File: config.mk
export PLATFORM = ihp-sg13g2
export DESIGN_NAME = wca_lime_iq_port
export DESIGN_NICKNAME = d
export VERILOG_FILES = /design/src/rtl/wca_lime_iq_port.sv
export SDC_FILE = /design/constraint.sdc
export NUM_CORES = 1
export LEC_CHECK = 0
export BUFFER_PORTS_ARGS = -buffer_cell sg13g2_buf_2
export CORE_ASPECT_RATIO = 1.2
export CORE_MARGIN = 18
export CORE_UTILIZATION = 30
export DETAILED_ROUTE_END_ITERATION = 7
export PLACE_DENSITY = 0.52
export REMOVE_ABC_BUFFERS = 1
export SKIP_LAST_GASP = 1
export SLEW_MARGIN = 20
export SYNTH_ARGS = -nofsm -noshare
export SYNTH_HDL_FRONTEND = slang
export SYNTH_SLANG_ARGS = --single-unit
File: constraint.sdc
create_clock -name i_clock -period 2.95 [get_ports i_clock]
set_input_delay 0.1475 -clock i_clock [delete_from_list [all_inputs] [get_ports i_clock]]
set_output_delay 0.1475 -clock i_clock [all_outputs]
set_load 0.03 [all_outputs]
File: src/rtl/wca_lime_iq_port.sv
// Interleaved I/Q port: RX word-pair assembly with DC removal and test patterns,
// plus a TX pair FIFO serialised onto an alternating I/Q word bus.
module wca_lime_iq_port #(
  parameter int unsigned WIDTH     = 12,
  parameter int unsigned FIFO_LOG2 = 2,
  parameter int unsigned DC_SHIFT  = 10
) (
  input  logic                 i_clock,
  input  logic                 i_reset,
  input  logic                 i_aclr,
  input  logic [7:0]           i_ctrl,
  input  logic                 i_rx_iqsel,
  input  logic [WIDTH-1:0]     i_rx_data,
  output logic [2*WIDTH-1:0]   o_rx_iq,
  output logic                 o_rx_strobe,
  input  logic [2*WIDTH-1:0]   i_tx_iq,
  input  logic                 i_tx_valid,
  output logic                 o_tx_ready,
  output logic                 o_tx_iqsel,
  output logic [WIDTH-1:0]     o_tx_data,
  output logic                 o_tx_underflow,
  output logic [2*WIDTH-1:0]   o_rx_dc
);
  localparam int unsigned        DEPTH    = 2 ** FIFO_LOG2;
  localparam int unsigned        AW       = WIDTH + DC_SHIFT;
  localparam logic [FIFO_LOG2:0] CNT_FULL = (FIFO_LOG2 + 1)'(DEPTH);
  localparam logic [WIDTH-1:0]   PAT_POS  = WIDTH'(256);
  localparam logic [WIDTH-1:0]   PAT_NEG  = WIDTH'(-256);

  // acc + x - (acc >>> DC_SHIFT), all in two's complement modulo 2**AW
  function automatic logic [AW-1:0] f_acc_next(input logic [AW-1:0] acc,
                                               input logic [WIDTH-1:0] x);
    logic [AW-1:0] x_ext;
    logic [AW-1:0] est_ext;
    x_ext   = {{DC_SHIFT{x[WIDTH-1]}}, x};
    est_ext = {{DC_SHIFT{acc[AW-1]}}, acc[AW-1:DC_SHIFT]};
    return acc + x_ext - est_ext;
  endfunction

  function automatic logic [WIDTH-1:0] f_sub_sat(input logic [WIDTH-1:0] a,
                                                 input logic [WIDTH-1:0] b);
    logic [WIDTH:0] d;
    d = {a[WIDTH-1], a} - {b[WIDTH-1], b};
    if (d[WIDTH] != d[WIDTH-1]) return {d[WIDTH], {(WIDTH-1){~d[WIDTH]}}};
    return d[WIDTH-1:0];
  endfunction

  // RX side
  logic [AW-1:0]      r_acc_i, r_acc_q;
  logic [WIDTH-1:0]   w_est_i, w_est_q;
  logic               r_have_i;
  logic [WIDTH-1:0]   r_i_raw, r_i_corr, r_ramp;
  logic [2*WIDTH-1:0] r_rx_iq, w_pair;
  logic               r_rx_strobe;
  logic               w_i_take, w_pair_done;

  // TX side
  logic [2*WIDTH-1:0] r_mem [DEPTH];
  logic [FIFO_LOG2-1:0] r_wptr, r_rptr;
  logic [FIFO_LOG2:0] r_count;
  logic [2*WIDTH-1:0] r_hold, w_hold_nx;
  logic               r_tx_iqsel, r_underflow;
  logic [WIDTH-1:0]   r_tx_data, w_tx_data_nx;
  logic               w_empty, w_push, w_pop, w_pop_ok, w_iqsel_nx;
  logic               w_unused_ctrl5;

  assign w_unused_ctrl5 = i_ctrl[5];

  assign w_est_i     = r_acc_i[AW-1:DC_SHIFT];
  assign w_est_q     = r_acc_q[AW-1:DC_SHIFT];
  assign w_i_take    = i_ctrl[6] & i_rx_iqsel;
  assign w_pair_done = i_ctrl[6] & ~i_rx_iqsel & r_have_i;

  always_comb begin
    w_pair = r_hold;
    unique case (i_ctrl[1:0])
      2'd0: w_pair = r_hold;
      2'd1: w_pair = {f_sub_sat(i_rx_data, w_est_q), r_i_corr};
      2'd2: w_pair = {i_rx_data, r_i_raw};
      2'd3: w_pair = i_ctrl[4] ? {~r_ramp, r_ramp} : {PAT_NEG, PAT_POS};
    endcase
  end

  always_ff @(posedge i_clock or posedge i_reset) begin
    if (i_reset) begin
      r_acc_i <= '0; r_acc_q <= '0; r_have_i <= 1'b0; r_i_raw <= '0;
      r_i_corr <= '0; r_ramp <= '0; r_rx_iq <= '0; r_rx_strobe <= 1'b0;
    end else if (i_aclr) begin
      r_acc_i <= '0; r_acc_q <= '0; r_have_i <= 1'b0; r_i_raw <= '0;
      r_i_corr <= '0; r_ramp <= '0; r_rx_iq <= '0; r_rx_strobe <= 1'b0;
    end else begin
      r_rx_strobe <= w_pair_done;
      if (w_i_take) begin
        r_have_i <= 1'b1;
        r_i_raw  <= i_rx_data;
        r_i_corr <= f_sub_sat(i_rx_data, w_est_i);
        r_acc_i  <= f_acc_next(r_acc_i, i_rx_data);
      end
      if (w_pair_done) begin
        r_have_i <= 1'b0;
        r_rx_iq  <= w_pair;
        r_acc_q  <= f_acc_next(r_acc_q, i_rx_data);
        if (i_ctrl[1:0] == 2'd3 && i_ctrl[4]) r_ramp <= r_ramp + 1'b1;
      end
    end
  end

  assign w_empty    = (r_count == '0);
  assign o_tx_ready = (r_count != CNT_FULL);
  assign w_push     = i_tx_valid & o_tx_ready;
  // A pop happens on every enabled edge where the bus is about to carry I.
  assign w_pop      = i_ctrl[7] & ~r_tx_iqsel;
  assign w_pop_ok   = w_pop & ~w_empty;
  assign w_iqsel_nx = w_pop;
  assign w_hold_nx  = w_pop ? (w_empty ? '0 : r_mem[r_rptr]) : r_hold;

  always_comb begin
    w_tx_data_nx = '0;
    unique case (i_ctrl[3:2])
      2'd0: w_tx_data_nx = i_rx_data;
      2'd1: w_tx_data_nx = w_iqsel_nx ? w_hold_nx[WIDTH-1:0] : w_hold_nx[2*WIDTH-1:WIDTH];
      2'd2: w_tx_data_nx = w_iqsel_nx ? PAT_POS : PAT_NEG;
      2'd3: w_tx_data_nx = '0;
    endcase
  end

  always_ff @(posedge i_clock) begin
    if (w_push) r_mem[r_wptr] <= i_tx_iq;
  end

  always_ff @(posedge i_clock or posedge i_reset) begin
    if (i_reset) begin
      r_wptr <= '0; r_rptr <= '0; r_count <= '0; r_hold <= '0;
      r_tx_iqsel <= 1'b0; r_tx_data <= '0; r_underflow <= 1'b0;
    end else if (i_aclr) begin
      r_wptr <= '0; r_rptr <= '0; r_count <= '0; r_hold <= '0;
      r_tx_iqsel <= 1'b0; r_tx_data <= '0; r_underflow <= 1'b0;
    end else begin
      r_tx_iqsel <= w_iqsel_nx;
      r_tx_data  <= w_tx_data_nx;
      r_hold     <= w_hold_nx;
      if (w_pop && w_empty) r_underflow <= 1'b1;
      if (w_push) r_wptr <= r_wptr + 1'b1;
      if (w_pop_ok) r_rptr <= r_rptr + 1'b1;
      if (w_push && !w_pop_ok) r_count <= r_count + 1'b1;
      else if (!w_push && w_pop_ok) r_count <= r_count - 1'b1;
    end
  end

  assign o_rx_iq        = r_rx_iq;
  assign o_rx_strobe    = r_rx_strobe;
  assign o_tx_iqsel     = r_tx_iqsel;
  assign o_tx_data      = r_tx_data;
  assign o_tx_underflow = r_underflow;
  assign o_rx_dc        = {w_est_q, w_est_i};

endmodule

-- Yosys cells after proc, flatten, opt, wreduce, memory -nomap -nowiden
Memories as Yosys holds them, arrays and structs flattened.
Index checks and enable logic that the tools add are counted.
- eq/ne operators: 9
- $add $sub $neg: 11
- reduce and logical (&&, ||, !) cells: 18
- bitwise gates (word level): 12
- multiplexer cells: 47
- operators by type and width (kind ; count):
    12-bit two-way mux ; 14
    24-bit two-way mux ; 6
    24-bit case mux with 4 select lines ; 1
    22-bit two-way mux ; 4
    12-bit case mux with 4 select lines ; 1
    22-bit adder ; 2
    22-bit subtractor ; 2
    12-bit by 12-bit subtractor with 13-bit output ; 2
    1-bit two-way mux ; 14
    12-bit by 1-bit adder with 12-bit output (second input constant) ; 1
    12-bit NOT ; 1
    2-bit nonzero test ; 6
    3-bit two-way mux ; 3
    2-bit equality test (second input constant) ; 4
    2-bit two-way mux ; 4
    1-bit AND ; 6
    3-bit nonzero test ; 2
    1-bit NOT ; 5
    2-bit by 1-bit adder with 2-bit output (second input constant) ; 2
    2-bit by 1-bit equality test with 1-bit output (second input constant) ; 2
    1-bit logical AND ; 4
    2-bit logical NOT ; 2
    3-bit by 1-bit adder with 3-bit output (second input constant) ; 1
    3-bit logical NOT ; 1
    5 further kinds ; 7
- bits of input ports: 49
- RAM bits: 96
- word-level logic and storage cells: 113
- memories: 1
- output and inout port bits: 64
- register bits: 151
- memory list (name ; words ; bits a word ; read ports ; clocked after memory_dff ; wr ports ; line ; text):
    r_mem ; 4 ; 24 ; 1 ; 0 ; 1 ; 58 ; logic [2*WIDTH-1:0] r_mem [DEPTH];

-- Longest topological paths before layout
Gate-level depths: netlist of run 1.
- word-level depth: 8
- mapped depth: 17
- mapped depth without buffers: 12

-- Worst setup path after synthesis of run 1
OpenSTA, ideal clock, no wires.
- path kind: flip-flop to flip-flop
- start point: register r_acc_q[11]
- end point: register r_acc_q[18]
- data required time: 2.818 ns
- cell stages (with the launch flop): 16
- buffers on the path: 3
- data arrival time: 2.167 ns
- setup time: 0.132 ns
- period minus slack after synthesis: 2.299 ns
- setup slack: 0.651 ns
- cell sequence: dfrbpq_1 > buf_16 > xnor2_1 > xnor2_1 > o21ai_1 > buf_4 > a221oi_1 > buf_4 > a221oi_1 > nor3_2 > or3_1 > a221oi_1 > a221oi_1 > nor4_2 > mux2_1 > nand4_1
- word-level cells in the longest chain between the ends: 4
- ends and longest elaborated chain (item ; line ; text):
    from (decl) ; 49 ; logic [AW-1:0] r_acc_i, r_acc_q;
    from (signal assigned) ; 102 ; r_acc_q <= f_acc_next(r_acc_q, i_rx_data);
    22-bit adder ; 37 ; return acc + x_ext - est_ext;
    22-bit subtractor (*) ; 37 ;
    22-bit two-way mux (*) ; 99 ; if (w_pair_done) begin
    22-bit two-way mux (*) ; 88 ; end else if (i_aclr) begin
Every way passes the cells marked *; elsewhere a longest branch is shown, timed or not. The select of a mux whose other input is x is not followed.
A chain may end at the register's enable or synchronous reset.

-- Final worst setup path of run 1
- start point: register r_acc_i[11]
- end point: register r_acc_i[19]
- word-level cells in the longest chain between the ends: 4
- ends and longest elaborated chain (item ; line ; text):
    from (decl) ; 49 ;
    from (signal assigned) ; 97 ; r_acc_i <= f_acc_next(r_acc_i, i_rx_data);
    22-bit adder ; 37 ;
    22-bit subtractor (*) ; 37 ;
    22-bit two-way mux (*) ; 93 ; if (w_i_take) begin
    22-bit two-way mux (*) ; 88 ;
Marks and branches as above.

==> metrics.txt, run 1 <==
outcome finished, final reports clean; max incr delay on CP about 0.36 ns; R2R setup slack 0.29 ns; P per Cell Area 372 mW/mm²; sequential cell area fraction in the yosys report between 40% and 50%; drt pass-1 iters 5; total CTS buffers 40; number of global-route vias before repair 14500; Slew Viols, Final 0; worst setup path class flip-flop to flip-flop; Overflow after GRT 0; highest clock rate 376 MHz; layout cell share with drive strength beyond 1 7.39%; Register Area 0.0121 mm²; PnR worst setup slack 0.290 ns; Tmin final 2.66 ns; Cell variety after synth 36; Layout fillers approximately 6500; Buf/Inv on CP 0; GRT Overall Usage 7.29%; CTS H-tree depth 3; Mapped Avg Cell Area 15.1 µm²; cell area after synthesis 0.0299 mm²; WP data arrival 2.80 ns; MaxCap Viol Count 0; Max VDD drop 0.00652 V; core region area 0.0989 mm²; clock-pin slew on the worst setup and hold paths ~0.03 ns; GR peak layer Metal2; 1st-iter DRT viols 788; total wire length 70100 µm; Multi-input gate area 0.0155 mm²; most frequent cells in the layout dfrbpq_1, nand2_1, nor2_1, buf_1, a21oi_1; clock sinks 247; die height about 380 µm; GPL Wtd Cong 0.495; Metal2 Track Usage GR 17.3%; CP Cell Sequence xor2_1, xor2_1, a21oi_1, o21ai_1, a21o_1, a221oi_1, or4_1, a221oi_1, mux2_1, nor2_1, xnor2_1, nor2_1; Leak 4270 nW; tap cells 0; largest fanout on the critical path 6; RSZ-0062 raised after global routing no; Min Hold Slack 0.102 ns; row count slightly above 90; clock buffer depth 3; CP Capture Type flip-flop; final setup violation count 0; Final HPWL DP 56100 µm; Worst Skew 0.00696 ns; max-fanout violation count 0; critical path data required time about 3 ns; die width 324 µm; post-place setup slack 0.234 ns; Metal3 Resource Use GR 12.3%; slowest CP cell a221oi_1; Net count, final 2213; Top Ports 113; drt drc 0; CTS root buffer buf_16; TritonCTS clock tree built; largest net degree at the start of global routing 9; Gate Count Post-Synth 1978; Skew-Pair Late Insertion Delay 0.26 ns; yosys warns 1; Via density 6.57; initial antenna violation count 0; delay-heaviest family, CP compound AO/OA/AOI/OAI gates; Slew headroom approximately three quarters; Metal4 Use GR 0.0102%; # port buffers between 100 and 150; most common cell after layout, fill and taps aside dfrbpq_1; total number of vias roughly 14000; post-layout util 33.2%; Final Power 12.2 mW; Syn-to-layout area delta 9.79%; hold crit path type primary input to flip-flop; first-pass GRT wire length approximately 110000 µm; FF+latch count, synth roughly 250; Wirelength per Cell 32.4 µm; hold buffers post-CTS 0; endpoints failing hold 0; Setup TNS 0 ns; Diodes inserted 0; crit path launch type flip-flop; Final ANT Viol Nets 0; Initial Util 30.2%; crit share post-route 90.2%; DIE AREA roughly 0.12 mm²; Slew @ Worst Pin 0.657 ns
flip-flops by register name, summed over array words and instances, names as in the netlist, 2 cells and up:
register / count
r_ramp: 12
r_wptr: 2
r_hold: 24
r_acc_q: 22
r_count: 3
r_i_corr: 12
r_i_raw: 12
o_rx_iq: 24
r_rptr: 2
r_acc_i: 22
o_tx_data: 12
r_mem: 96
worst register-to-register path, stage delays in order, from the launching register on:
cell and delay [ns]:
dfrbpq_1 0.26, xor2_1 0.24, xor2_1 0.21, a21oi_1 0.12, o21ai_1 0.22, a21o_1 0.21, a221oi_1 0.13, or4_1 0.31
a221oi_1 0.36, mux2_1 0.24, nor2_1 0.08, xnor2_1 0.11, nor2_1 0.05
per-layer routing:
layer | vias up | routed length [µm]
Metal1 | 7217 | -
Metal3 | 341 | 32800
Metal5 | - | 57
Metal4 | 4 | 2310
Metal2 | 6658 | 34900
worst paths after layout:
path,start,endpoint,depth (start not counted)
min reg2reg,o_tx_underflow,o_tx_underflow,2
min in group asynchronous,i_reset,r_acc_i[6],2
min,i_tx_iq[17],r_mem[3][17],2
max reg2reg,r_acc_i[11],r_acc_i[19],12
max,r_acc_i[11],r_acc_i[19],12
max in group asynchronous,i_reset,r_acc_q[20],5
cell usage after synthesis:
| cell | instances | area share [%] |
|---|---|---|
| a21o_1 | 31 | 1.3 |
| a21oi_1 | 180 | 5.5 |
| a21oi_2 | 1 | 0.049 |
| a221oi_1 | 52 | 2.5 |
| a22oi_1 | 23 | 0.83 |
| and2_1 | 25 | 0.76 |
| and3_1 | 8 | 0.34 |
| and4_1 | 5 | 0.24 |
| buf_1 | 214 | 5.2 |
| buf_16 | 1 | 0.15 |
| buf_2 | 22 | 0.67 |
| buf_4 | 9 | 0.44 |
| buf_8 | 3 | 0.24 |
| dfrbpq_1 | 247 | 40 |
| inv_1 | 47 | 0.86 |
| inv_2 | 1 | 0.024 |
| mux2_1 | 122 | 7.4 |
| mux4_1 | 25 | 3.2 |
| nand2_1 | 211 | 5.1 |
| nand2b_1 | 44 | 1.3 |
| nand3_1 | 69 | 2.1 |
| nand3b_1 | 7 | 0.30 |
| nand4_1 | 18 | 0.66 |
| nor2_1 | 211 | 5.1 |
| nor2b_1 | 35 | 1.1 |
| nor3_1 | 47 | 1.4 |
| nor3_2 | 1 | 0.055 |
| nor4_1 | 9 | 0.33 |
| nor4_2 | 2 | 0.15 |
| o21ai_1 | 127 | 3.9 |
| or2_1 | 22 | 0.67 |
| or3_1 | 8 | 0.34 |
| or4_1 | 5 | 0.24 |
| tiehi | 1 | 0.024 |
| xnor2_1 | 111 | 5.4 |
| xor2_1 | 34 | 1.7 |
final cells by class:
cell class,instances,share of cell area [%]
Clock buffer,41,5.67
Clock inverter,1,0.0166
Inverter,48,0.802
Multi-Input combinational cell,1433,47.3
Sequential cell,247,36.9
Tie cell,96,2.12
Timing Repair Buffer,298,7.22
power breakdown:
part	switching (mW)	internal, mW	total, mW
clock	1.06	2.02	3.09
sequential	0.315	5.37	5.69
combinational	1.93	1.51	3.44
what timing repair did:
action                     4_1_cts  5_1_grt
resized for setup                0        0
setup buffers                    0        0
setup endpoints to repair        0        1
through the flow:
stage / instance area (µm²) / instances
2_1_floorplan: 28600 / 1824
3_3_place_gp: 30900 / 2122
3_5_place_dp: 30900 / 2122
4_1_cts: 32800 / 2164
5_1_grt: 32800 / 2164
6_report: 32800 / 2164
logic make-up (layout without fill, tap and decap cells):
logic type,after synthesis,in the layout,synth area share [%]
AND/OR/NAND/NOR,727,727,20.2
multiplexers,147,147,10.6
other,1,96,0.0243
flip-flops,247,247,40.5
XOR/XNOR,145,145,7.04
AO/OA/AOI/OAI,414,414,14.0
buffers and inverters,297,388,7.57
(Power assumes the default switching activity.)
==> inputs of run 2 (changes only) <==
--- a/config.mk
+++ b/config.mk
@@ -10,7 +10,6 @@
 export CORE_MARGIN = 18
 export CORE_UTILIZATION = 30
 export DETAILED_ROUTE_END_ITERATION = 7
-export PLACE_DENSITY = 0.52
 export REMOVE_ABC_BUFFERS = 1
 export SKIP_LAST_GASP = 1
 export SLEW_MARGIN = 20
==> constraint.sdc (replaced) <==
create_clock -name i_clock -period 2.95 [get_ports i_clock]
set_input_delay 0.295 -clock i_clock [delete_from_list [all_inputs] [get_ports i_clock]]
set_output_delay 0.295 -clock i_clock [all_outputs]
set_load 0.03 [all_outputs]
==> metrics.txt, run 2 (synthesis results as in run 1) <==
outcome finished, final reports clean; Leak 4290 nW (+0.49%); GPL Wtd Cong 0.510 (+3.1%); most common cell after layout, fill and taps aside dfrbpq_1; max-fanout violation count 0 (unchanged); Slew @ Worst Pin 0.691 ns (+0.0344 ns); Layout fillers 6428 (-1.7%); Max VDD drop 0.00536 V (-18%); critical path data required time 3.07 ns (-0.02 ns); RSZ-0062 raised after global routing no; die height 382 µm (unchanged); Syn-to-layout area delta 9.96%; Metal4 wire length 2850 µm (+23%); total CTS buffers 40 (unchanged); Via density 6.65 (+1.3%); flip-flop count of the largest register after layout 96 (unchanged); largest fanout on the critical path 6 (unchanged); Final ANT Viol Nets 0 (unchanged); Net count, final 2219 (+0.27%); clock sinks 247 (unchanged); Metal4 Use GR 0.279% (+0.27 points); crit share post-route 88.3% (-1.8 points); clock buffer depth 3 (unchanged); tap cells 0 (unchanged); layout cell share with drive strength beyond 1 7.47% (+0.072 points); # port buffers 111 (unchanged); worst setup path class flip-flop to flip-flop; Post-CTS Resized 0 (unchanged); core region area 0.0989 mm² (unchanged); Top Ports 113 (unchanged); Metal2 wire length 33000 µm (-5.7%); 1st-iter DRT viols 758 (-3.8%); Overflow after GRT 0 (unchanged); Diodes inserted 0 (unchanged); Slew Viols, Final 0 (unchanged); clock-pin slew on the worst setup and hold paths 0.03 ns (about the same); CTS root buffer buf_16; die width 324 µm (unchanged); P per Cell Area 372 mW/mm² (about the same); DIE AREA 0.124 mm² (unchanged); Setup TNS 0 ns (unchanged); CP Capture Type flip-flop; hold buffers post-CTS 0 (unchanged); highest clock rate 384 MHz (+2.1%); dpl cells 2128 (+0.28%); number of post-CTS setup repair buffers 0 (unchanged); worst hold path depth 2 (unchanged); Most flops, register r_mem; Metal2 Track Usage GR 16.3% (-1.1 points); Slew headroom 72.4% (-1.4 points); Skew-Pair Late Insertion Delay 0.26 ns (about the same); Worst Skew 0.00817 ns (+0.00121 ns); drt drc 0 (unchanged); hold crit path type primary input to flip-flop; total wire length 68000 µm (-3.0%); GRT Overall Usage 7.01% (-0.28 points); final setup violation count 0 (unchanged); Initial Util 30.2% (unchanged); TritonCTS clock tree built; number of global-route vias before repair 14400 (-0.22%); MaxCap Viol Count 0 (unchanged); WP data arrival 2.73 ns (-0.07 ns); crit path launch type flip-flop; Tmin final 2.61 ns (-0.0545 ns); Metal3 Resource Use GR 11.9% (-0.40 points); initial antenna violation count 0 (unchanged); routed length on Metal3 32100 µm (-2.2%); worst reg2reg path depth 13 (+1); row count 91 (unchanged); total number of vias 14400 (+1.5%); drt pass-1 iters 7 (+2); CTS H-tree depth 3 (unchanged); largest net degree at the start of global routing 9 (unchanged); Wirelength per Cell 31.3 µm (-3.2%); first-pass GRT wire length 103000 µm (-2.6%); endpoints failing hold 0 (unchanged); GR peak layer Metal2; Layout Cells excl Fill 2170 (+0.28%); Final HPWL DP 55100 µm (-1.8%); most frequent cells in the layout dfrbpq_1, nand2_1, nor2_1, buf_1, a21oi_1
-- run 2: cell types whose count changed in the layout (fill, tap and decap cells not counted) --
cell	delta
buf_1	+4
buf_2	+1
buf_4	+1
-- run 2: layer usage --
layer,up-vias,share of wire [%]
Metal1,7217,-
Metal2,6727,48
Metal3,479,47
Metal4,16,4.2
Metal5,-,0.23
-- run 2: final cells by class --
class                      count  area (µm²)  share of cell area (%)
multi-input combinational   1433       15500                    47.2
sequential                   247       12100                    36.8
timing repair buffer         304        2420                    7.37
clock buffer                  41        1860                    5.66
tie                           96         697                    2.12
inverter                      48         263                   0.800
clock inverter                 1        5.44                  0.0166
-- run 2: report_power, final --
group / internal [mW] / switching, mW / total (mW)
Clock: 2.02 / 1.04 / 3.07
Combinational: 1.53 / 1.95 / 3.48
Sequential: 5.37 / 0.317 / 5.69
Total: 8.92 / 3.31 / 12.2
-- run 2: worst paths after layout --
| kind | from | end | slack [ns] |
|---|---|---|---|
| max | r_acc_q[11] | r_acc_q[18] | 0.34 |
| min | i_tx_iq[5] | r_mem[2][5] | 0.25 |
| max reg2reg | r_acc_q[11] | r_acc_q[18] | 0.34 |
| min reg2reg | o_tx_underflow | o_tx_underflow | 0.28 |
| max in group asynchronous | i_reset | o_rx_iq[18] | 1.86 |
| min in group asynchronous | i_reset | r_have_i | 0.52 |
-- run 2: critical path, cell delays in order (launching register included) --
cell	delay [ns]
dfrbpq_1	0.24
xnor2_1	0.22
xnor2_1	0.18
o21ai_1	0.25
a22oi_1	0.21
a221oi_1	0.23
nor3_2	0.07
or3_1	0.17
a221oi_1	0.19
buf_1	0.13
nor4_1	0.05
nor4_2	0.24
mux2_1	0.17
nand4_1	0.11
-- run 2: stage by stage --
step	util, %	setup slack, ns	instance area [µm²]	power, mW	hold WS, ns
2_1_floorplan	-	-0.126	28600	8.21	0.271
4_1_cts	33.2	0.416	32900	12.2	0.198
3_5_place_dp	31.3	0.212	31000	9.16	0.280
5_1_grt	33.2	0.179	32900	12.8	0.208
3_3_place_gp	31.3	0.264	31000	9.06	0.280
6_report	33.2	0.344	32900	12.2	0.252
